The PDK used here is IHP SG13G2 with a modified .lib file: the timing, capacitance and power values were changed, while the .lef, .gds and wire RC files are unchanged. All results below are for the modified .lib, and differ from what the original PDK gives.

$ cat config.mk
export PLATFORM = ihp-sg13g2
export DESIGN_NAME = video_frame_buffer_scheduler
export DESIGN_NICKNAME = d
export VERILOG_FILES = /design/src/rtl/video_frame_buffer_scheduler.sv
export SDC_FILE = /design/constraint.sdc
export NUM_CORES = 1
export LEC_CHECK = 0
export BUFFER_PORTS_ARGS = -buffer_cell sg13g2_buf_2
export CAP_MARGIN = 20
export CORE_UTILIZATION = 60
export CTS_CLUSTER_SIZE = 4
export DETAILED_ROUTE_END_ITERATION = 6
export GPL_TIMING_DRIVEN = 1
export LIB_FILES = /design/modified/sg13g2_stdcell_typ_1p20V_25C.lib
export MAX_ROUTING_LAYER = Metal4
export PLACE_DENSITY = 0.85
export SYNTH_ARGS = -nofsm -noshare
export SYNTH_HDL_FRONTEND = slang
export SYNTH_SLANG_ARGS = --single-unit
$ cat constraint.sdc
create_clock -name i_pclk -period 2.5 [get_ports i_pclk]
set_input_delay 0.25 -clock i_pclk [delete_from_list [all_inputs] [get_ports i_pclk]]
set_output_delay 0.25 -clock i_pclk [all_outputs]
set_load 0.02 [all_outputs]
$ cat src/rtl/video_frame_buffer_scheduler.sv
// -----------------------------------------------------------------------------
// video_frame_buffer_scheduler
//
// Turns the preprocessed pixel stream into DDR burst write requests that fill
// a rotating set of frame buffers. It tells the HDMI reader which buffer holds
// the latest complete frame, and it never rotates into the buffer the reader
// has locked.
//
// Ports
//   i_pclk            pixel clock; all state changes on its rising edge
//   i_rst             synchronous reset, active-high
//   i_video_vde       pixel valid from the analyze stage
//   i_video_x/y       current pixel coordinates (x=0,y=0 with vde marks SOF)
//   i_video_end       frame end; its rising edge requests the end-of-frame flush
//   i_video_change    resolution changed (level); aborts the current frame
//   i_wr_fifo_cnt     beats currently held in the upstream pixel FIFO
//   o_wr_req          burst request, held until i_wr_ack
//   o_wr_addr         burst start byte address
//   o_wr_len          burst length in beats
//   i_wr_ack          1-cycle pulse: request accepted
//   i_wr_done         1-cycle pulse: burst data fully consumed
//   o_wr_frame_idx    buffer currently being written
//   o_rd_frame_idx    latest complete buffer for the reader
//   o_frame_valid     o_rd_frame_idx holds a complete frame
//   i_rd_frame_lock   reader holds a buffer; its rising edge captures the index
//   o_overflow        sticky FIFO-overflow flag, cleared at the next SOF
// -----------------------------------------------------------------------------
module video_frame_buffer_scheduler #(
    parameter logic [31:0] FRAME_BASE_ADDR = 32'h0000_0000,
    parameter logic [31:0] FRAME_STRIDE    = 32'h0080_0000,
    parameter int          BUF_NUM         = 3,
    parameter int          BURST_LEN       = 64,
    parameter int          BEAT_BYTES      = 4,
    parameter int          FIFO_DEPTH      = 512
) (
    input  logic        i_pclk,
    input  logic        i_rst,
    input  logic        i_video_vde,
    input  logic [11:0] i_video_x,
    input  logic [11:0] i_video_y,
    input  logic        i_video_end,
    input  logic        i_video_change,
    input  logic [9:0]  i_wr_fifo_cnt,
    output logic        o_wr_req,
    output logic [31:0] o_wr_addr,
    output logic [7:0]  o_wr_len,
    input  logic        i_wr_ack,
    input  logic        i_wr_done,
    output logic [1:0]  o_wr_frame_idx,
    output logic [1:0]  o_rd_frame_idx,
    output logic        o_frame_valid,
    input  logic        i_rd_frame_lock,
    output logic        o_overflow
);

    typedef enum logic [2:0] {
        ST_IDLE,
        ST_WAIT_SOF,
        ST_ACTIVE,
        ST_REQ,
        ST_BURST,
        ST_FRAME_DONE
    } state_t;

    localparam logic [9:0]  BURST_LEN_CNT   = 10'(BURST_LEN);
    localparam logic [7:0]  BURST_LEN_BEATS = 8'(BURST_LEN);
    localparam logic [10:0] OVERFLOW_LEVEL  = 11'(FIFO_DEPTH - 1);
    localparam logic [31:0] BEAT_BYTES_W    = 32'(BEAT_BYTES);
    localparam logic [1:0]  LAST_IDX        = 2'(BUF_NUM - 1);

    // Base address of every possible buffer as a constant table, so the
    // request address is a lookup plus the running offset (no multiplier).
    logic [31:0] buf_base [0:3];

    genvar gi;
    generate
        for (gi = 0; gi < 4; gi++) begin : g_buf_base
            assign buf_base[gi] = FRAME_BASE_ADDR + 32'(gi) * FRAME_STRIDE;
        end
    endgenerate

    state_t      state_reg,        state_next;
    logic        wr_req_reg,       wr_req_next;
    logic [31:0] wr_addr_reg,      wr_addr_next;
    logic [7:0]  wr_len_reg,       wr_len_next;
    logic [1:0]  wr_frame_idx_reg, wr_frame_idx_next;
    logic [1:0]  rd_frame_idx_reg, rd_frame_idx_next;
    logic        frame_valid_reg,  frame_valid_next;
    logic        overflow_reg,     overflow_next;
    logic [31:0] offset_reg,       offset_next;
    logic        pending_eof_reg,  pending_eof_next;
    logic [1:0]  reader_idx_reg,   reader_idx_next;
    logic        abort_reg,        abort_next;
    logic        end_d_reg,        end_d_next;
    logic        lock_d_reg,       lock_d_next;

    logic        sof;
    logic        end_rise;
    logic        lock_rise;
    logic        burst_full;
    logic        burst_flush;
    logic        burst_complete;
    logic [7:0]  issue_len;
    logic [31:0] burst_bytes;
    logic [1:0]  next_idx_a;
    logic [1:0]  next_idx_b;
    logic        rotate_blocked;

    always_ff @(posedge i_pclk) begin
        if (i_rst) begin
            state_reg        <= ST_IDLE;
            wr_req_reg       <= 1'b0;
            wr_addr_reg      <= FRAME_BASE_ADDR;
            wr_len_reg       <= 8'd0;
            wr_frame_idx_reg <= 2'd0;
            rd_frame_idx_reg <= 2'd0;
            frame_valid_reg  <= 1'b0;
            overflow_reg     <= 1'b0;
            offset_reg       <= 32'd0;
            pending_eof_reg  <= 1'b0;
            reader_idx_reg   <= 2'd0;
            abort_reg        <= 1'b0;
            end_d_reg        <= 1'b0;
            lock_d_reg       <= 1'b0;
        end else begin
            state_reg        <= state_next;
            wr_req_reg       <= wr_req_next;
            wr_addr_reg      <= wr_addr_next;
            wr_len_reg       <= wr_len_next;
            wr_frame_idx_reg <= wr_frame_idx_next;
            rd_frame_idx_reg <= rd_frame_idx_next;
            frame_valid_reg  <= frame_valid_next;
            overflow_reg     <= overflow_next;
            offset_reg       <= offset_next;
            pending_eof_reg  <= pending_eof_next;
            reader_idx_reg   <= reader_idx_next;
            abort_reg        <= abort_next;
            end_d_reg        <= end_d_next;
            lock_d_reg       <= lock_d_next;
        end
    end

    always_comb begin
        state_next        = state_reg;
        wr_req_next       = wr_req_reg;
        wr_addr_next      = wr_addr_reg;
        wr_len_next       = wr_len_reg;
        wr_frame_idx_next = wr_frame_idx_reg;
        rd_frame_idx_next = rd_frame_idx_reg;
        frame_valid_next  = frame_valid_reg;
        overflow_next     = overflow_reg;
        offset_next       = offset_reg;
        pending_eof_next  = pending_eof_reg;
        reader_idx_next   = reader_idx_reg;
        abort_next        = abort_reg;
        end_d_next        = i_video_end;
        lock_d_next       = i_rd_frame_lock;

        sof         = i_video_vde && (i_video_x == 12'd0) && (i_video_y == 12'd0);
        end_rise    = i_video_end && !end_d_reg;
        lock_rise   = i_rd_frame_lock && !lock_d_reg;
        burst_full  = (i_wr_fifo_cnt >= BURST_LEN_CNT);
        burst_flush = pending_eof_reg && (i_wr_fifo_cnt != 10'd0);
        // A flush is only taken when the FIFO is below a full burst, so the
        // residual count always fits in the 8-bit length.
        issue_len   = burst_full ? BURST_LEN_BEATS : i_wr_fifo_cnt[7:0];
        burst_bytes = {24'd0, wr_len_reg} * BEAT_BYTES_W;

        // A done pulse landing on the ack cycle closes the burst right away.
        burst_complete = i_wr_done &&
                         (((state_reg == ST_REQ) && i_wr_ack) || (state_reg == ST_BURST));

        next_idx_a     = (wr_frame_idx_reg == LAST_IDX) ? 2'd0 : wr_frame_idx_reg + 2'd1;
        next_idx_b     = (next_idx_a == LAST_IDX) ? 2'd0 : next_idx_a + 2'd1;
        rotate_blocked = i_rd_frame_lock && (next_idx_a == reader_idx_reg);

        if (lock_rise) begin
            reader_idx_next = rd_frame_idx_reg;
        end

        case (state_reg)
            ST_IDLE: begin
                state_next = ST_WAIT_SOF;
            end

            ST_WAIT_SOF: begin
                if (i_video_change) begin
                    frame_valid_next = 1'b0;
                    pending_eof_next = 1'b0;
                end else if (sof) begin
                    offset_next   = 32'd0;
                    overflow_next = 1'b0;
                    state_next    = ST_ACTIVE;
                end
            end

            ST_ACTIVE: begin
                if (end_rise) begin
                    pending_eof_next = 1'b1;
                end
                if (i_video_change) begin
                    frame_valid_next = 1'b0;
                    pending_eof_next = 1'b0;
                    state_next       = ST_WAIT_SOF;
                end else if (burst_full || burst_flush) begin
                    wr_req_next  = 1'b1;
                    wr_addr_next = buf_base[wr_frame_idx_reg] + offset_reg;
                    wr_len_next  = issue_len;
                    state_next   = ST_REQ;
                end else if (pending_eof_reg) begin
                    state_next = ST_FRAME_DONE;
                end
            end

            ST_REQ: begin
                if (end_rise) begin
                    pending_eof_next = 1'b1;
                end
                if (i_video_change) begin
                    abort_next = 1'b1;
                end
                if (i_wr_ack) begin
                    wr_req_next = 1'b0;
                    state_next  = ST_BURST;
                end
            end

            ST_BURST: begin
                if (end_rise) begin
                    pending_eof_next = 1'b1;
                end
                if (i_video_change) begin
                    abort_next = 1'b1;
                end
            end

            ST_FRAME_DONE: begin
                rd_frame_idx_next = wr_frame_idx_reg;
                frame_valid_next  = 1'b1;
                wr_frame_idx_next = rotate_blocked ? next_idx_b : next_idx_a;
                pending_eof_next  = 1'b0;
                state_next        = ST_WAIT_SOF;
            end

            default: begin
                state_next = ST_IDLE;
            end
        endcase

        // A resolution change seen at any point of the handshake turns the
        // return to ACTIVE into the same abort used outside a burst.
        if (burst_complete) begin
            offset_next = offset_reg + burst_bytes;
            abort_next  = 1'b0;
            if (abort_reg || i_video_change) begin
                frame_valid_next = 1'b0;
                pending_eof_next = 1'b0;
                state_next       = ST_WAIT_SOF;
            end else begin
                state_next = ST_ACTIVE;
            end
        end

        // Setting wins over the SOF clear when both happen together.
        if ((state_reg != ST_IDLE) && ({1'b0, i_wr_fifo_cnt} >= OVERFLOW_LEVEL)) begin
            overflow_next = 1'b1;
        end
    end

    assign o_wr_req       = wr_req_reg;
    assign o_wr_addr      = wr_addr_reg;
    assign o_wr_len       = wr_len_reg;
    assign o_wr_frame_idx = wr_frame_idx_reg;
    assign o_rd_frame_idx = rd_frame_idx_reg;
    assign o_frame_valid  = frame_valid_reg;
    assign o_overflow     = overflow_reg;

endmodule

$ cat ihp-sg13g2_excerpts/config.mk
# Some lines of ihp-sg13g2/config.mk
# The design's config.mk overrides what is set with ?=.
export DONT_USE_CELLS += \
sg13g2_lgcp_1 \
sg13g2_sighold \
sg13g2_slgcp_1 \
sg13g2_dfrbp_2
export IO_PLACER_V ?= Metal2
export IO_PLACER_H ?= Metal3
export CORE_MARGIN ?= 17.5
export PLACE_DENSITY ?= 0.65
export MIN_ROUTING_LAYER    ?= Metal2
export MAX_ROUTING_LAYER    ?= Metal5
$ cat ihp-sg13g2_excerpts/tech.lef
# Some lines of ihp-sg13g2/lef/sg13g2_tech.lef
LAYER Metal2
  TYPE ROUTING ;
  DIRECTION VERTICAL ;
  PITCH 0.48 ;
  WIDTH 0.20 ;
END Metal2
LAYER Metal3
  TYPE ROUTING ;
  DIRECTION HORIZONTAL ;
  PITCH 0.42 ;
  WIDTH 0.20 ;
END Metal3
LAYER Metal4
  TYPE ROUTING ;
  DIRECTION VERTICAL ;
  PITCH 0.48 ;
  WIDTH 0.20 ;
END Metal4
LAYER Metal5
  TYPE ROUTING ;
  DIRECTION HORIZONTAL ;
  PITCH 0.42 ;
  WIDTH 0.20 ;
END Metal5
# Some lines of ihp-sg13g2/lef/sg13g2_stdcell.lef
SITE CoreSite
  CLASS CORE ;
  SIZE 0.48 BY 3.78 ;
END CoreSite
$ cat ihp-sg13g2_excerpts/setRC.tcl
# Some lines of ihp-sg13g2/setRC.tcl
# kohm/um and pF/um, for estimates until the routed wires are extracted.
set_layer_rc -layer Metal2 -resistance 2.53519E-03 -capacitance 1.69121E-04
set_layer_rc -layer Metal3 -resistance 1.54329E-03 -capacitance 1.82832E-04
set_layer_rc -layer Metal4 -resistance 6.31424E-04 -capacitance 1.66454E-04
set_layer_rc -layer Metal5 -resistance 6.84051E-04 -capacitance 8.57431E-05
set_wire_rc -signal -resistance 2.07259E-03 -capacitance 1.73072E-04
set_wire_rc -clock -resistance 2.48603E-03 -capacitance 1.44812E-04
$ cat ihp-sg13g2_excerpts/modified/cells.lib
/* modified .lib (not the original values) */
/* An excerpt, not the whole library; the values are the modified ones that the flow read. It holds,
   for a selection of cell families, the type with the most total area after synthesis of run 1. It
   also covers part of the worst setup path after layout of run 1. Delay tables are given for some
   arcs of that path, cut to the rows and columns near its slews and loads. Of an arc's conditions,
   only those that set its delay on the path are kept. The other tables are samples, cut to their
   first index points. Other cells, attributes and tables are omitted. */
/* /design/modified/sg13g2_stdcell_typ_1p20V_25C.lib (modified) */
library (sg13g2_stdcell_typ_1p20V_25C) {
  delay_model : table_lookup;
  capacitive_load_unit (1,pf);
  leakage_power_unit : "1pW";
  time_unit : "1ns";
  voltage_unit : "1V";
  nom_voltage : 1.2;
  power_lut_template (POWER_7x7ds1) {
    variable_1 : input_transition_time;
    variable_2 : total_output_net_capacitance;
  }
  lu_table_template (TIMING_DELAY_7x7ds1) {
    variable_1 : input_net_transition;
    variable_2 : total_output_net_capacitance;
  }
  power_lut_template (passive_POWER_7x1ds1) {
    variable_1 : input_transition_time;
  }
  cell (sg13g2_a21oi_1) {
    area : 9.072;
    cell_leakage_power : 146.531;
    pin (Y) {
      direction : "output";
      function : "!((A1*A2)+B1)";
      timing () {
        related_pin : "A1";
        timing_sense : negative_unate;
        timing_type : combinational;
        cell_rise (TIMING_DELAY_7x7ds1) {
          index_1 ("0.0186, 0.0966");
          index_2 ("0.001, 0.0234, 0.039");
          values ( \
            "0.0384664, 0.146536, 0.220364", \
            "0.0595712, 0.173153, 0.247328" \
          );
        }
      }
      internal_power () {
        related_pin : "B1";
        rise_power (POWER_7x7ds1) {
          index_1 ("0.0186, 0.0966, 0.174");
          index_2 ("0.001, 0.0234, 0.039");
          values ( \
            "0.00211659, 0.00253889, 0.00249994", \
            "0.00206049, 0.00230401, 0.00234934", \
            "0.00220583, 0.00223176, 0.00228792" \
          );
        }
      }
    }
    pin (A1) {
      direction : "input";
      capacitance : 0.0030742;
    }
    pin (A2) {
      direction : "input";
      capacitance : 0.00311048;
    }
    pin (B1) {
      direction : "input";
      capacitance : 0.00293586;
    }
  }
  cell (sg13g2_and2_1) {
    area : 9.072;
    cell_leakage_power : 280.724;
    pin (X) {
      direction : "output";
      function : "(A*B)";
    }
    pin (A) {
      direction : "input";
      capacitance : 0.0033816;
    }
    pin (B) {
      direction : "input";
      capacitance : 0.00337304;
    }
  }
  cell (sg13g2_and3_2) {
    area : 12.7008;
    pin (X) {
      direction : "output";
      function : "(A*B*C)";
      timing () {
        related_pin : "C";
        timing_sense : positive_unate;
        timing_type : combinational;
        cell_rise (TIMING_DELAY_7x7ds1) {
          index_1 ("0.0186, 0.0966, 0.174");
          index_2 ("0.001, 0.0468, 0.078");
          values ( \
            "0.131262, 0.224617, 0.272061", \
            "0.162785, 0.256431, 0.304256", \
            "0.186812, 0.281763, 0.329674" \
          );
        }
      }
    }
    pin (A) {
      direction : "input";
      capacitance : 0.00339743;
    }
    pin (B) {
      direction : "input";
      capacitance : 0.00335687;
    }
    pin (C) {
      direction : "input";
      capacitance : 0.00336203;
    }
  }
  cell (sg13g2_buf_1) {
    area : 7.2576;
    cell_leakage_power : 208.499;
    pin (X) {
      direction : "output";
      function : "A";
      timing () {
        related_pin : "A";
        timing_sense : positive_unate;
        timing_type : combinational;
        cell_rise (TIMING_DELAY_7x7ds1) {
          index_1 ("0.0186, 0.0966, 0.174");
          index_2 ("0.039, 0.0648");
          values ( \
            "0.143002, 0.207737", \
            "0.173588, 0.238221", \
            "0.192909, 0.257651" \
          );
        }
      }
    }
    pin (A) {
      direction : "input";
      capacitance : 0.00217285;
    }
  }
  cell (sg13g2_dfrbpq_1) {
    area : 48.9888;
    cell_leakage_power : 924.034;
    pin (Q) {
      direction : "output";
      function : "IQ";
      timing () {
        related_pin : "CLK";
        timing_sense : non_unate;
        timing_type : rising_edge;
        cell_rise (TIMING_DELAY_7x7ds1) {
          index_1 ("0.0186, 0.0966");
          index_2 ("0.001, 0.0234, 0.039");
          values ( \
            "0.217274, 0.307963, 0.368172", \
            "0.269497, 0.360986, 0.421356" \
          );
        }
      }
    }
    pin (CLK) {
      direction : "input";
      capacitance : 0.00304665;
      internal_power () {
        rise_power (passive_POWER_7x1ds1) {
          index_1 ("0.0186, 0.0966, 0.174");
          values ( \
            "0.00950025, 0.00916803, 0.00919073" \
          );
        }
      }
    }
    pin (D) {
      direction : "input";
      capacitance : 0.00156158;
    }
    pin (RESET_B) {
      direction : "input";
      capacitance : 0.00559533;
    }
    ff (IQ,IQN) {
      clear : "RESET_B'";
      clocked_on : "CLK";
      next_state : "D";
    }
  }
  cell (sg13g2_inv_1) {
    area : 5.4432;
    cell_leakage_power : 86.9444;
    pin (Y) {
      direction : "output";
      function : "!(A)";
      timing () {
        related_pin : "A";
        timing_sense : negative_unate;
        timing_type : combinational;
        cell_rise (TIMING_DELAY_7x7ds1) {
          index_1 ("0.0186, 0.0966, 0.174");
          index_2 ("0.001, 0.0234, 0.039");
          values ( \
            "0.0168631, 0.0696155, 0.105072", \
            "0.0326634, 0.104451, 0.14132", \
            "0.0405566, 0.132045, 0.173214" \
          );
        }
      }
    }
    pin (A) {
      direction : "input";
      capacitance : 0.00341227;
    }
  }
  cell (sg13g2_mux2_1) {
    area : 18.144;
    cell_leakage_power : 268.51;
    pin (X) {
      direction : "output";
      function : "(!S*A0)+(S*A1)";
      timing () {
        related_pin : "S";
        timing_sense : negative_unate;
        timing_type : combinational;
        when : "(A0 * !A1)";
        cell_fall (TIMING_DELAY_7x7ds1) {
          index_1 ("0.0966, 0.174, 0.3294, 0.6408");
          index_2 ("0.001, 0.0234");
          values ( \
            "0.149633, 0.207057", \
            "0.168141, 0.225463", \
            "0.19469, 0.252094", \
            "0.233523, 0.290947" \
          );
        }
      }
    }
    pin (A0) {
      direction : "input";
      capacitance : 0.00275274;
    }
    pin (A1) {
      direction : "input";
      capacitance : 0.00285576;
    }
    pin (S) {
      direction : "input";
      capacitance : 0.00499981;
    }
  }
  cell (sg13g2_nand2_1) {
    area : 7.2576;
    cell_leakage_power : 101.557;
    pin (Y) {
      direction : "output";
      function : "!(A*B)";
      timing () {
        related_pin : "A";
        timing_sense : negative_unate;
        timing_type : combinational;
        cell_rise (TIMING_DELAY_7x7ds1) {
          index_1 ("0.0186, 0.0966");
          index_2 ("0.001, 0.0234");
          values ( \
            "0.0172657, 0.0660138", \
            "0.0332163, 0.0984299" \
          );
        }
      }
      internal_power () {
        related_pin : "B";
        rise_power (POWER_7x7ds1) {
          index_1 ("0.0186, 0.0966, 0.174");
          index_2 ("0.001, 0.0234, 0.039");
          values ( \
            "0.00170715, 0.00183627, 0.00181467", \
            "0.00157364, 0.00171714, 0.00172169", \
            "0.00167546, 0.00166317, 0.00169565" \
          );
        }
      }
    }
    pin (A) {
      direction : "input";
      capacitance : 0.00268391;
    }
    pin (B) {
      direction : "input";
      capacitance : 0.00276965;
    }
  }
  cell (sg13g2_nor2_1) {
    area : 7.2576;
    cell_leakage_power : 91.2159;
    pin (Y) {
      direction : "output";
      function : "!(A+B)";
    }
    pin (A) {
      direction : "input";
      capacitance : 0.00380085;
    }
    pin (B) {
      direction : "input";
      capacitance : 0.00364882;
    }
  }
  cell (sg13g2_nor2_2) {
    area : 10.8864;
    pin (Y) {
      direction : "output";
      function : "!(A+B)";
      timing () {
        related_pin : "A";
        timing_sense : negative_unate;
        timing_type : combinational;
        cell_fall (TIMING_DELAY_7x7ds1) {
          index_1 ("0.0966, 0.174, 0.3294, 0.6408");
          index_2 ("0.0234, 0.039");
          values ( \
            "0.125074, 0.154618", \
            "0.162912, 0.200033", \
            "0.218332, 0.267561", \
            "0.297174, 0.366732" \
          );
        }
      }
    }
    pin (A) {
      direction : "input";
      capacitance : 0.00725415;
    }
    pin (B) {
      direction : "input";
      capacitance : 0.0070054;
    }
  }
  cell (sg13g2_nor3_1) {
    area : 9.072;
    pin (Y) {
      direction : "output";
      function : "!(A+B+C)";
      timing () {
        related_pin : "C";
        timing_sense : negative_unate;
        timing_type : combinational;
        cell_rise (TIMING_DELAY_7x7ds1) {
          index_1 ("0.0966, 0.174, 0.3294, 0.6408");
          index_2 ("0.001, 0.0234");
          values ( \
            "0.108702, 0.388035", \
            "0.131101, 0.42928", \
            "0.162425, 0.510627", \
            "0.207648, 0.64361" \
          );
        }
      }
    }
    pin (A) {
      direction : "input";
      capacitance : 0.00376372;
    }
    pin (B) {
      direction : "input";
      capacitance : 0.00377783;
    }
    pin (C) {
      direction : "input";
      capacitance : 0.00362345;
    }
  }
  cell (sg13g2_o21ai_1) {
    area : 9.072;
    cell_leakage_power : 263.411;
    pin (Y) {
      direction : "output";
      function : "!((A1+A2)*B1)";
      timing () {
        related_pin : "A1";
        timing_sense : negative_unate;
        timing_type : combinational;
        cell_fall (TIMING_DELAY_7x7ds1) {
          index_1 ("0.0966, 0.174");
          index_2 ("0.0234, 0.039");
          values ( \
            "0.254239, 0.348098", \
            "0.297069, 0.394636" \
          );
        }
      }
    }
    pin (A1) {
      direction : "input";
      capacitance : 0.00472017;
    }
    pin (A2) {
      direction : "input";
      capacitance : 0.00467684;
    }
    pin (B1) {
      direction : "input";
      capacitance : 0.00449348;
    }
  }
  cell (sg13g2_or4_1) {
    area : 14.5152;
    cell_leakage_power : 167.547;
    pin (X) {
      direction : "output";
      function : "(A+B+C+D)";
      timing () {
        related_pin : "A";
        timing_sense : positive_unate;
        timing_type : combinational;
        cell_rise (TIMING_DELAY_7x7ds1) {
          index_1 ("0.0186, 0.0966");
          index_2 ("0.001, 0.0234, 0.039");
          values ( \
            "0.072954, 0.148166, 0.195886", \
            "0.11948, 0.194527, 0.242263" \
          );
        }
      }
    }
    pin (A) {
      direction : "input";
      capacitance : 0.00367475;
    }
    pin (B) {
      direction : "input";
      capacitance : 0.00354595;
    }
    pin (C) {
      direction : "input";
      capacitance : 0.00349943;
    }
    pin (D) {
      direction : "input";
      capacitance : 0.00338285;
    }
  }
  cell (sg13g2_tiehi) {
    area : 7.2576;
    cell_leakage_power : 68.518;
    pin (L_HI) {
      direction : "output";
      function : "1";
    }
  }
  cell (sg13g2_xnor2_1) {
    area : 14.5152;
    cell_leakage_power : 373.953;
    pin (Y) {
      direction : "output";
      function : "!(A^B)";
      timing () {
        related_pin : "A";
        timing_sense : non_unate;
        timing_type : combinational;
        cell_rise (TIMING_DELAY_7x7ds1) {
          index_1 ("0.0186, 0.0966");
          index_2 ("0.001, 0.0234, 0.039");
          values ( \
            "0.0516763, 0.177094, 0.26253", \
            "0.0778409, 0.207654, 0.293435" \
          );
        }
      }
    }
    pin (A) {
      direction : "input";
      capacitance : 0.00601532;
    }
    pin (B) {
      direction : "input";
      capacitance : 0.00544449;
    }
  }
}
Results with the modified .lib:
======== Word-level counts from Yosys, hierarchy flattened ========
Index checks and enable logic that the tools add are counted.
W data, S select, Z words.
word-level totals
  bits in registers ....................... 88
  output and inout bits ................... 47
  logic and storage cells ................. 113
cells by class
  equality and inequality tests ........... 18
  multiplexer cells ....................... 38
  reductions and logical operators ........ 34
  bitwise operators ....................... 2
  add/sub/neg operators ................... 4
  order comparisons ....................... 3
operator list
  kind                   count
  $mux W32               6
  $bmux W32 S2           1
  $add A32 B10 Y32       1
  $add A32 B32 Y32       1
  $logic_not A12 Y1      2
  $mux W3                7
  $mux W1                15
  $pmux W3 S5            1
  $ge A10 B7 Y1 const B  1
  $ge A10 B9 Y1 const B  1
  $reduce_bool A10 Y1    1
  $reduce_bool A2 Y1     5
  $logic_and A1 B1 Y1    9
  $ne A3 B3 Y1 const B   3
  $reduce_and A3 Y1      3
  $mux W2                4
  $mux W8                1
  $ne A2 B2 Y1 const B   4
  $reduce_or A2 Y1       4
  $eq A3 B2 Y1 const B   2
  $eq A3 B3 Y1 const B   2
  $ne A5 B5 Y1 const B   1
  $reduce_and A5 Y1      1
  $add A2 B1 Y2 const B  2
  other kinds (15)       21

======== Depth between registers and ports, before layout ========
Gate-level depths: netlist of run 1.
  depth after elaboration ................. 7
  mapped depth ............................ 11
  mapped depth without buffers ............ 6

======== Least setup slack after synthesis of run 1 ========
No wires, ideal clock.
  path type ............................... reg-to-reg
  from .................................... register wr_len_reg[5], in the netlist o_wr_len[5]
  to ...................................... register offset_reg[19]
  required time ........................... 2,332 ps
  setup time .............................. 168 ps
  cell stages (with the launch flop) ...... 9
  setup slack ............................. 738 ps
  arrival time ............................ 1,594 ps
  path through ............................ dfrbpq_1 > buf_4 > xnor2_1 > nor4_2 > and3_2 > buf_8 > o21ai_1 > nor3_1 > mux2_1
between the ends
  word-level cells in the longest chain between the ends .. 2
ends and longest elaborated chain
  what                    RTL line  source
  from (decl)             85        logic [7:0] wr_len_reg, wr_len_next;
  from (signal assigned)  129       wr_len_reg <= wr_len_next;
  $add A32 B10 Y32        253       offset_next = offset_reg + burst_bytes;
  $mux W32                252       if (burst_complete) begin
  to (signal assigned)    134       offset_reg <= offset_next;
  to (decl)               90        logic [31:0] offset_reg, offset_next;
Every way passes these cells.
A chain may end at the register's enable or synchronous reset.

======== Worst setup path in the final report of run 1 ========
  from .................................... register wr_len_reg[4], in the netlist o_wr_len[4]
  to ...................................... register offset_reg[19]
The elaborated chain is that of the path after synthesis.

======== Cells and area after synthesis of run 1, for the excerpt's cell types ========
instances and area
  cell type                      count  area of all instances (um^2)
  dfrbpq_1                       83     4,066.1
  nand2_1                        84     609.6
  a21oi_1                        51     462.7
  nor2_1                         61     442.7
  nor3_1                         42     381.0
  o21ai_1                        32     290.3
  mux2_1                         15     272.2
  buf_1                          35     254.0
  inv_1                          28     152.4
  or4_1                          10     145.2
  and2_1                         15     136.1
  xnor2_1                        9      130.6
  nor2_2                         4      43.5
  and3_2                         1      12.7
  tiehi                          1      7.3
  types not in the excerpt (22)  148    1,674.4
  total                          619    9,080.8

======== Slew, load and delay along the final worst setup path of run 1 ========
Extracted parasitics: loads include the wires, and delays are computed at the effective capacitance, not at the whole load.
start of the path
  path type ............................... reg-to-reg
  clock arrival at the launching flip-flop .. 0.2950 ns
arcs
  cell type  pins      edges         input wire delay (ns)  input transition (ns)  fanout  load capacitance (pF)  cell delay (ns)  output arrival (ns)
  dfrbpq_1   CLK -> Q  rise -> rise  0.0000                 0.0326                 7       0.0375                 0.3718           0.6668
  nor2_2     A -> Y    rise -> fall  0.0001                 0.2185                 5       0.0315                 0.1995           0.8665
  nor4_2     B -> Y    fall -> rise  0.0005                 0.1343                 1       0.0047                 0.2210           1.0880
  and3_2     C -> X    rise -> rise  0.0000                 0.1568                 4       0.0260                 0.2329           1.3209
  buf_1      A -> X    rise -> rise  0.0006                 0.0834                 8       0.0460                 0.1857           1.5072
  o21ai_1    A1 -> Y   rise -> fall  0.0006                 0.1732                 6       0.0306                 0.3412           1.8491
  nor3_1     C -> Y    fall -> rise  0.0004                 0.2867                 1       0.0074                 0.2500           2.0995
  mux2_1     S -> X    rise -> fall  0.0001                 0.2287                 1       0.0033                 0.1833           2.2829
at the end point
  arrival time ............................ 2.2829 ns
  required time ........................... 2.6346 ns
  setup slack ............................. 0.3517 ns

Results with the modified .lib:
==> results.txt, run 1 <==
Initial Util: 61.3%
PD cells: 234 nW/um^2
Synth area leaders: dfrbpq_1 45%, nand2_1 6.7%, a21oi_1 5.1%
fin util: 72.8%
CORE AREA: 14,800 um^2
Rows: 32
Hold Path End: o_wr_len[1]
Clock Sinks: 83
P_leak: 412 nW
Max-slew headroom: 74.4%
Reg2Reg Setup Slack: 0.35 ns
Synth top area share: 44.8%
Final Setup Violations: 0
CTS clk-pin slew, worst paths: 0.03 ns
final-report hold violation count: 0
IO Count: 89
IR drop worst, VDD: 6780 uV
htree depth: 4
die area: 25,000 um^2
YS warnings: 1
Post-CTS Setup Bufs: 0
outcome: complete, but fails checks
P&R area growth vs syn: 18.7%
area leader, netlist: dfrbpq_1
largest net degree at the start of global routing: 17
gpl congestion: 0.625
hold buffers post-CTS: 0
CP Class: reg2reg
Total GRT Usage: 14.5%
Worst-Margin Slew: 0.643 ns
Max Fclk: 465 MHz
max capacitance violation total: 0
clock skew: 0.00455 ns
Non-Filler Cell Area, Final: 10,800 um^2
Yosys reg bits: 83
most common cell in the netlist: nand2_1
Diodes inserted: 0
Post-DRT Antenna Nets: 0
DR WL/cell: 22.7 um
Tapcells: 0
chip width: 158 um
hpwl dp: 14,700 um
fraction of layout instances using a drive strength above 1: 14.1%
r2r startpoint: o_wr_len[4]
post-synthesis area per instance: 14.7 um^2
Post-synth top cells: 84 x nand2_1, 83 x dfrbpq_1, 61 x nor2_1, 51 x a21oi_1, 42 x nor3_1
Final Cycle Share: 85.9%
DR WL Metal3: 7070 um
worst hold path cell count: 3
HP Start: i_wr_fifo_cnt[1]
Pre-antenna DRT Iters: 5
Crit path required time: 2.63 ns
Critical Path Source Type: flop
critical path capture point type: flop
drt drc: 0
Yosys cell types: 37
Cell Area, Synth: 9080 um^2
CP arrival: 2.28 ns
Net count, final: 844
failing checks: fanout limit
Longest Clk Path Bufs: 2
Die Y: 158 um
PostCTS Resize Cnt: 0
dominant synthesized flop cell: dfrbpq_1
number of port buffers: 85
1st-iter DRT viols: 332
Worst-Skew Late Latency: 0.30 ns
R2R Path End: offset_reg[19]
setup TNS: 0 ns
max-fanout violation count: 1
CTS tree: done
RSZ-0062 raised after global routing: no
fin crit period: 2.15 ns
Worst R2R Path Depth: 7
first-pass GRT wire length: 30,200 um
final wirelength: 18,500 um
Metal4 routed WL: 973 um
Max FO, Critical Path: 8
DR vias: 4,834
Hold Slack: 0.133 ns
Final Slew Violations: 0
Hold Path Class: in2reg
vias in the first global route: 4,782
Metal2 WL: 10,400 um
CTS Buf Count: 17
initial antenna violation count: 0
root buf cell: buf_4
vias per inst: 5.95
DP Area: 10,300 um^2
post-synthesis sequential area ratio: 44.8%
total gr overflow: 0
cell count after synthesis: 619
-- logic make-up after synthesis --
| logic type | after synthesis | synth area share (%) |
|---|---|---|
| DFF | 83 | 44.8 |
| and+or+nand+nor | 318 | 31.4 |
| muxes | 15 | 3.00 |
| AOI/OAI and AO/OA | 99 | 10.4 |
| other | 2 | 0.160 |
| buffers and inverters | 84 | 7.37 |
| xor gates and xnor gates | 18 | 2.88 |
-- layout by cell type (no fill, tap or decap), drive strengths merged --
cell      n
xor2      9
buf     153
xnor2     9
nand2b    8
dfrbpq   83
and3      3
nor4     24
tielo     3
or3       2
mux2     15
nand2    84
and2     15
nor3     43
inv      41
tiehi    83
a22oi     8
or2       7
or4      12
a21oi    51
and4      1
a221oi    4
nand4     8
nor2b     6
a21o      4
o21ai    32
nand3    34
nor2     65
nand3b    6
-- power breakdown --
group          internal, W  switching [W]
sequential         0.00157     0.00000967
clock             0.000384       0.000387
combinational    0.0000488       0.000123
total              0.00200       0.000520
-- how the worst max path moves through the flow --
stage                     start             end  slack [ns]  cells after the start
floorplan           o_wr_len[5]  offset_reg[19]        0.74                      8
global placement    o_wr_len[4]  offset_reg[11]        0.51                      7
detailed placement  o_wr_len[4]  offset_reg[19]        0.41                      7
CTS                 o_wr_len[4]  offset_reg[19]        0.39                      7
global route        o_wr_len[5]  offset_reg[11]        0.17                      7
finish              o_wr_len[4]  offset_reg[19]        0.35                      7
-- stage by stage --
| step | setup WS (ns) | instances | power, W |
|---|---|---|---|
| after floorplan | 0.738 | 703 | 0.00170 |
| after global placement | 0.506 | 783 | 0.00175 |
| after detailed placement | 0.413 | 783 | 0.00176 |
| after CTS | 0.388 | 813 | 0.00252 |
| after global routing | 0.174 | 813 | 0.00261 |
| final | 0.352 | 813 | 0.00252 |
-- worst max-delay path, cell delays in order, from the launching register on --
cell	delay, ns
dfrbpq_1	0.37
nor2_2	0.20
nor4_2	0.22
and3_2	0.23
buf_1	0.19
o21ai_1	0.34
nor3_1	0.25
mux2_1	0.18
-- routing by layer --
layer,up-vias,track usage (%),share of wire (%)
Metal1,2479,-,-
Metal2,2172,29.1,56
Metal3,183,14.1,38
Metal4,0,0.293,5.3
Metal5,-,-,0
-- layout make-up --
cell class                      instances  area (um^2)
Fill cell                             714         4030
Tie cell                               86          624
Multi-Input combinational cell        450         4330
Inverter                               28          152
Timing Repair Buffer                  136         1140
Sequential cell                        83         4070
Clock buffer                           17          392
Clock inverter                         13         70.8
Power figures use the tool's default switching activity.
==> run 2: changes to the inputs <==
--- a/config.mk
+++ b/config.mk
@@ -7,6 +7,7 @@
 export LEC_CHECK = 0
 export BUFFER_PORTS_ARGS = -buffer_cell sg13g2_buf_2
 export CAP_MARGIN = 20
+export CORE_ASPECT_RATIO = 0.7
 export CORE_UTILIZATION = 60
 export CTS_CLUSTER_SIZE = 4
 export DETAILED_ROUTE_END_ITERATION = 6
@@ -14,6 +15,7 @@
 export LIB_FILES = /design/modified/sg13g2_stdcell_typ_1p20V_25C.lib
 export MAX_ROUTING_LAYER = Metal4
 export PLACE_DENSITY = 0.85
+export SKIP_LAST_GASP = 1
 export SYNTH_ARGS = -nofsm -noshare
 export SYNTH_HDL_FRONTEND = slang
 export SYNTH_SLANG_ARGS = --single-unit
Results with the modified .lib:
==> run 2 against run 1 <==
The flow still finishes with violations (fanout limit). Core utilization up 4.3 points. Total power up 17%. Critical path type unchanged. Clock power up 56%. Sequential power about the same. Wire length up 6.5%. Critical path depth unchanged. First-iteration DRC count up 37%. Maximum frequency down 2.5%. Cell count down 0.86%. Combinational power about the same. Clock-buffer cell count unchanged.
==> results.txt, run 2 (synthesized netlist as in run 1, its figures left out) <==
clock skew: 0.0123 ns (was 0.00455 ns)
total gr overflow: 0 (unchanged)
htree depth: 4 (unchanged)
Pre-antenna DRT Iters: 4 (was 5)
Final Slew Violations: 0 (unchanged)
Worst-Margin Slew: 0.606 ns (was 0.643 ns)
failing checks: fanout limit (unchanged)
fin crit period: 2.20 ns (was 2.15 ns)
Net count, final: 837 (was 844)
fraction of layout instances using a drive strength above 1: 14.5% (was 14.1%)
CTS clk-pin slew, worst paths: 0.02 ns (was 0.03 ns)
RSZ-0062 raised after global routing: no (unchanged)
Crit path required time: 2.59 ns (was 2.63 ns)
initial antenna violation count: 0 (unchanged)
Sw Pwr: 0.000584 W (was 0.000520 W)
max-fanout violation count: 1 (unchanged)
Post-DRT Antenna Nets: 0 (unchanged)
most frequent CP cell: nor4_1
Initial Util: 63.1% (was 61.3%)
1st-iter DRT viols: 456 (was 332)
Diodes inserted: 0 (unchanged)
PD cells: 266 nW/um^2 (was 234 nW/um^2)
Crit path largest cell delay: 0.46 ns (was 0.37 ns)
P_leak: 377 nW (was 412 nW)
Max FO, Critical Path: 8 (unchanged)
Clock Sinks: 83 (unchanged)
hpwl dp: 15,300 um (was 14,700 um)
switching portion of total power: 19.8% (was 20.6%)
max capacitance violation total: 0 (unchanged)
Die Y: 138 um (was 158 um)
final-report hold violation count: 0 (unchanged)
hold buffers post-CTS: 0 (unchanged)
chip width: 182 um (was 158 um)
sequential power share: 53.7% (was 62.6%)
DR WL/cell: 24.4 um (was 22.7 um)
vias per inst: 6.00 (was 5.95)
worst-path cell chain: nor4_1, nand4_1, nor4_1, buf_1, nor2_2, o21ai_1, a21oi_1 (was nor2_2, nor4_2, and3_2, buf_1, o21ai_1, nor3_1, mux2_1)
drt drc: 0 (unchanged)
CP arrival: 2.30 ns (was 2.28 ns)
DR vias: 4,840 (was 4,834)
Post-CTS Setup Bufs: 0 (unchanged)
FILL cells: 664 (was 714)
commonest non-fill, non-tap cell in the layout: buf_2 (unchanged)
Max Fclk: 454 MHz (was 465 MHz)
first-pass GRT wire length: 31,200 um (was 30,200 um)
Longest Clk Path Bufs: 2 (unchanged)
power share of the clock group: 40.5% (was 30.6%)
IR drop worst, VDD: 8720 uV (was 6780 uV)
Final Setup Violations: 0 (unchanged)
Reg area: 4070 um^2 (unchanged)
vias in the first global route: 4,874 (was 4,782)
Critical Path Source Type: flop (unchanged)
final worst slack: 0.297 ns (was 0.352 ns)
Tapcells: 0 (unchanged)
gpl congestion: 0.623 (was 0.625)
pre-CTS WS: 0.312 ns (was 0.413 ns)
CORE AREA: 14,400 um^2 (was 14,800 um^2)
P&R area growth vs syn: 22.1% (was 18.7%)
Hold Path Class: in2reg (unchanged)
critical path capture point type: flop (unchanged)
Logic pwr share: 5.8% (was 6.8%)
outcome: complete, but fails checks (unchanged)
area occupied by multi-input gates: 4330 um^2 (unchanged)
setup TNS: 0 ns (unchanged)
Worst-Skew Late Latency: 0.26 ns (was 0.30 ns)
CTS tree: done (unchanged)
most frequent cells in the layout: 87 x buf_2, 84 x nand2_1, 83 x dfrbpq_1, 83 x tiehi, 61 x nor2_1 (was 85 x buf_2, 84 x nand2_1, 83 x dfrbpq_1, 83 x tiehi, 61 x nor2_1)
final wirelength: 19,700 um (was 18,500 um)
Total GRT Usage: 14.7% (was 14.5%)
number of port buffers: 85 (unchanged)
internal power: 0.00236 W (was 0.00200 W)
Rows: 26 (was 32)
die area: 25,100 um^2 (was 25,000 um^2)
Worst path slowest cell: nor4_1 (was dfrbpq_1)
CTS Buf Count: 17 (unchanged)
largest net degree at the start of global routing: 17 (unchanged)
Hold Slack: 0.165 ns (was 0.133 ns)
Max-slew headroom: 75.8% (was 74.4%)
Final Cycle Share: 88.1% (was 85.9%)
root buf cell: buf_8 (was buf_4)
PostCTS Resize Cnt: 0 (unchanged)
IO Count: 89 (unchanged)
CP Class: reg2reg (unchanged)
==> run 2: cell types whose count changed in the layout (fill, tap and decap cells not counted) <==
cell,delta
buf_2,+2
buf_16,+16
buf_1,-9
buf_4,-1
buf_8,-15
==> run 2: layer usage <==
metal   up-vias  track usage (%)  wire length [um]
Metal3      233             15.2              7920
Metal1     2454                -                 -
Metal2     2153             28.6             10600
Metal4        0            0.196              1120
Metal5        -                -                 0
==> run 2: power groups by stage <==
stage | clock [W] | sequential (W) | combinational, W
CTS | 0.00121 | 0.00158 | 0.000166
finish | 0.00120 | 0.00158 | 0.000172
global route | 0.00126 | 0.00158 | 0.000190
floorplan | 0 | 0.00159 | 0.000104
global placement | 0 | 0.00159 | 0.000156
detailed placement | 0 | 0.00159 | 0.000163
==> run 2: critical path, delay by kind of cell (launching register included) <==
| kind | cells | cell delay [ns] |
|---|---|---|
| buf+inv | 1 | 0.24 |
| simple gates | 4 | 1.16 |
| compound gates | 2 | 0.28 |
| flops | 1 | 0.34 |
==> run 2: worst paths after layout <==
check                                    from       endpoint  slack [ns]  cells past startpoint
worst min register to register  o_wr_addr[17]  o_wr_addr[17]        0.36                      2
worst max register to register   state_reg[1]  offset_reg[4]        0.30                      7
worst min-delay path                    i_rst  o_wr_addr[17]        0.16                      2
worst max-delay path             state_reg[1]  offset_reg[4]        0.30                      7
==> run 2: per-stage QoR <==
stage	cells	power, W	area [um^2]	util (%)
6_report	806	0.00295	11100	77.1
5_1_grt	806	0.00304	11100	77.1
4_1_cts	806	0.00296	11100	77.1
3_5_place_dp	776	0.00176	10300	71.4
3_3_place_gp	776	0.00175	10300	71.4
2_1_floorplan	703	0.00170	9690	-
==> run 2: cell type report <==
class	count	area share (%)
Inverter	28	1.37
Timing Repair Buffer	129	9.87
Multi-Input combinational cell	450	39.1
Tie cell	86	5.63
Sequential cell	83	36.7
Clock buffer	17	6.76
Clock inverter	13	0.638
==> run 3: changes to the inputs <==
==> constraint.sdc (replaced) <==
create_clock -name i_pclk -period 2.54 [get_ports i_pclk]
set_input_delay 0.254 -clock i_pclk [delete_from_list [all_inputs] [get_ports i_pclk]]
set_output_delay 0.254 -clock i_pclk [all_outputs]
set_load 0.02 [all_outputs]
Results with the modified .lib:
==> run 3 against run 2 <==
The flow still finishes with violations (fanout limit). Via count up 0.31%. Cell count up 0.50%. Sequential cell count unchanged.
==> results.txt, run 3 (synthesized netlist as in run 1, its figures left out) <==
outcome: complete, but fails checks (unchanged)
failing checks: fanout limit (unchanged)
Pre-antenna DRT Iters: 5 (was 4)
fin crit period: 2.12 ns (was 2.20 ns)
hpwl dp: 15,100 um (was 15,300 um)
total gr overflow: 0 (unchanged)
DR vias: 4,855 (was 4,840)
CP arrival: 2.16 ns (was 2.30 ns)
CTS tree: done (unchanged)
CP Buf/Inv Count: 2 (was 1)
CORE AREA: 14,400 um^2 (unchanged)
1st-iter DRT viols: 362 (was 456)
final wirelength: 18,800 um (was 19,700 um)
largest net degree at the start of global routing: 17 (unchanged)
Final Cycle Share: 83.5% (was 88.1%)
Final Slew Violations: 0 (unchanged)
Final Setup Violations: 0 (unchanged)
Rows: 26 (unchanged)
GR peak layer: Metal2 (unchanged)
Post-DRT Antenna Nets: 0 (unchanged)
first-pass GRT wire length: 30,200 um (was 31,200 um)
Total GRT Usage: 14.2% (was 14.7%)
IR drop worst, VDD: 4980 uV (was 8720 uV)
most frequent cells in the layout: 87 x buf_2, 84 x nand2_1, 83 x dfrbpq_1, 83 x tiehi, 61 x nor2_1 (unchanged)
DP Area: 10,300 um^2 (about the same)
Metal4 usage: 0.0714% (was 0.196%)
CP delay by family, top: simple AND/OR/NAND/NOR gates (unchanged)
PostCTS Resize Cnt: 0 (unchanged)
RSZ-0062 raised after global routing: no (unchanged)
commonest non-fill, non-tap cell in the layout: buf_2 (unchanged)
Max FO, Critical Path: 8 (unchanged)
chip width: 182 um (unchanged)
Max Fclk: 472 MHz (was 454 MHz)
Worst-Margin Slew: 0.630 ns (was 0.606 ns)
htree depth: 4 (unchanged)
Net count, final: 841 (was 837)
root buf cell: buf_8 (unchanged)
Tapcells: 0 (unchanged)
Worst path slowest cell: nor4_1 (unchanged)
Max-slew headroom: 74.9% (was 75.8%)
vias per inst: 5.99 (was 6.00)
P&R area growth vs syn: 22.4% (was 22.1%)
worst-path cell chain: nor4_1, nand4_1, nor4_1, nor2_2, buf_1, buf_1, nand3_1, o21ai_1 (was nor4_1, nand4_1, nor4_1, buf_1, nor2_2, o21ai_1, a21oi_1)
Crit path largest cell delay: 0.48 ns (was 0.46 ns)
gpl congestion: 0.614 (was 0.623)
initial antenna violation count: 0 (unchanged)
P_leak: 378 nW (was 377 nW)
final-report hold violation count: 0 (unchanged)
Metal2 usage: 27.7% (was 28.6%)
IO Count: 89 (unchanged)
setup TNS: 0 ns (unchanged)
CTS clk-pin slew, worst paths: 0.03 ns (was 0.02 ns)
Longest Clk Path Bufs: 2 (unchanged)
Post-CTS Setup Bufs: 0 (unchanged)
max capacitance violation total: 0 (unchanged)
critical path capture point type: flop (unchanged)
Hold Path Class: in2reg (unchanged)
CTS Buf Count: 17 (unchanged)
DR WL/cell: 23.3 um (was 24.4 um)
Die Y: 138 um (unchanged)
PD cells: 262 nW/um^2 (was 266 nW/um^2)
Worst-Skew Late Latency: 0.26 ns (about the same)
die area: 25,100 um^2 (unchanged)
Clock Sinks: 83 (unchanged)
number of port buffers: 85 (unchanged)
Initial Util: 63.1% (unchanged)
CP Class: reg2reg (unchanged)
Critical Path Source Type: flop (unchanged)
clock skew: 0.00518 ns (was 0.0123 ns)
hold buffers post-CTS: 0 (unchanged)
drt drc: 0 (unchanged)
Non-Filler Cell Area, Final: 11,100 um^2 (about the same)
Crit path required time: 2.58 ns (was 2.59 ns)
vias in the first global route: 4,745 (was 4,874)
max-fanout violation count: 1 (unchanged)
fraction of layout instances using a drive strength above 1: 14.4% (was 14.5%)
Diodes inserted: 0 (unchanged)
Metal3 GRT Util: 14.6% (was 15.2%)
## run 3: through the flow
step                      power [W]  hold slack [ns]  worst slack, ns  std cells  util (%)
after detailed placement    0.00173            0.349            0.464        780      71.6
after floorplan             0.00167            0.354            0.778        703         -
after CTS                   0.00291            0.139            0.458        810      77.3
after global routing        0.00299            0.137            0.237        810      77.3
final                       0.00291            0.148            0.420        810      77.3
after global placement      0.00172            0.342            0.541        780      71.6
## run 3: worst paths after layout
path	start	endpoint	slack, ns	depth (start not counted)
max	state_reg[1]	offset_reg[16]	0.42	8
min	i_rst	o_wr_addr[16]	0.15	2
max reg2reg	state_reg[1]	offset_reg[16]	0.42	8
min reg2reg	o_wr_addr[20]	o_wr_addr[20]	0.36	2
## run 3: cell type report
cell class,count,area [um^2]
multi-input combinational,450,4330
sequential,83,4070
fill,641,3270
timing repair buffer,133,1120
clock buffer,17,749
tie,86,624
inverter,28,152
clock inverter,13,70.8
## run 3: routing by layer
metal / vias up / wire (um)
Metal1: 2459 / -
Metal2: 2180 / 10300
Metal3: 216 / 7630
Metal4: 0 / 923
Metal5: - / 0
## run 3: where the power goes
part / internal [W] / switching (W) / total [W]
clock: 0.000736 / 0.000448 / 0.00118
combinational: 0.0000475 / 0.000119 / 0.000166
sequential: 0.00154 / 0.0000122 / 0.00156
## run 3: worst reg2reg max path: cells and delay by family (launching register included)
kind / cells / stage delay (ns)
buf+inv: 2 / 0.30
flops: 1 / 0.31
compound gates: 1 / 0.08
simple gates: 5 / 1.20
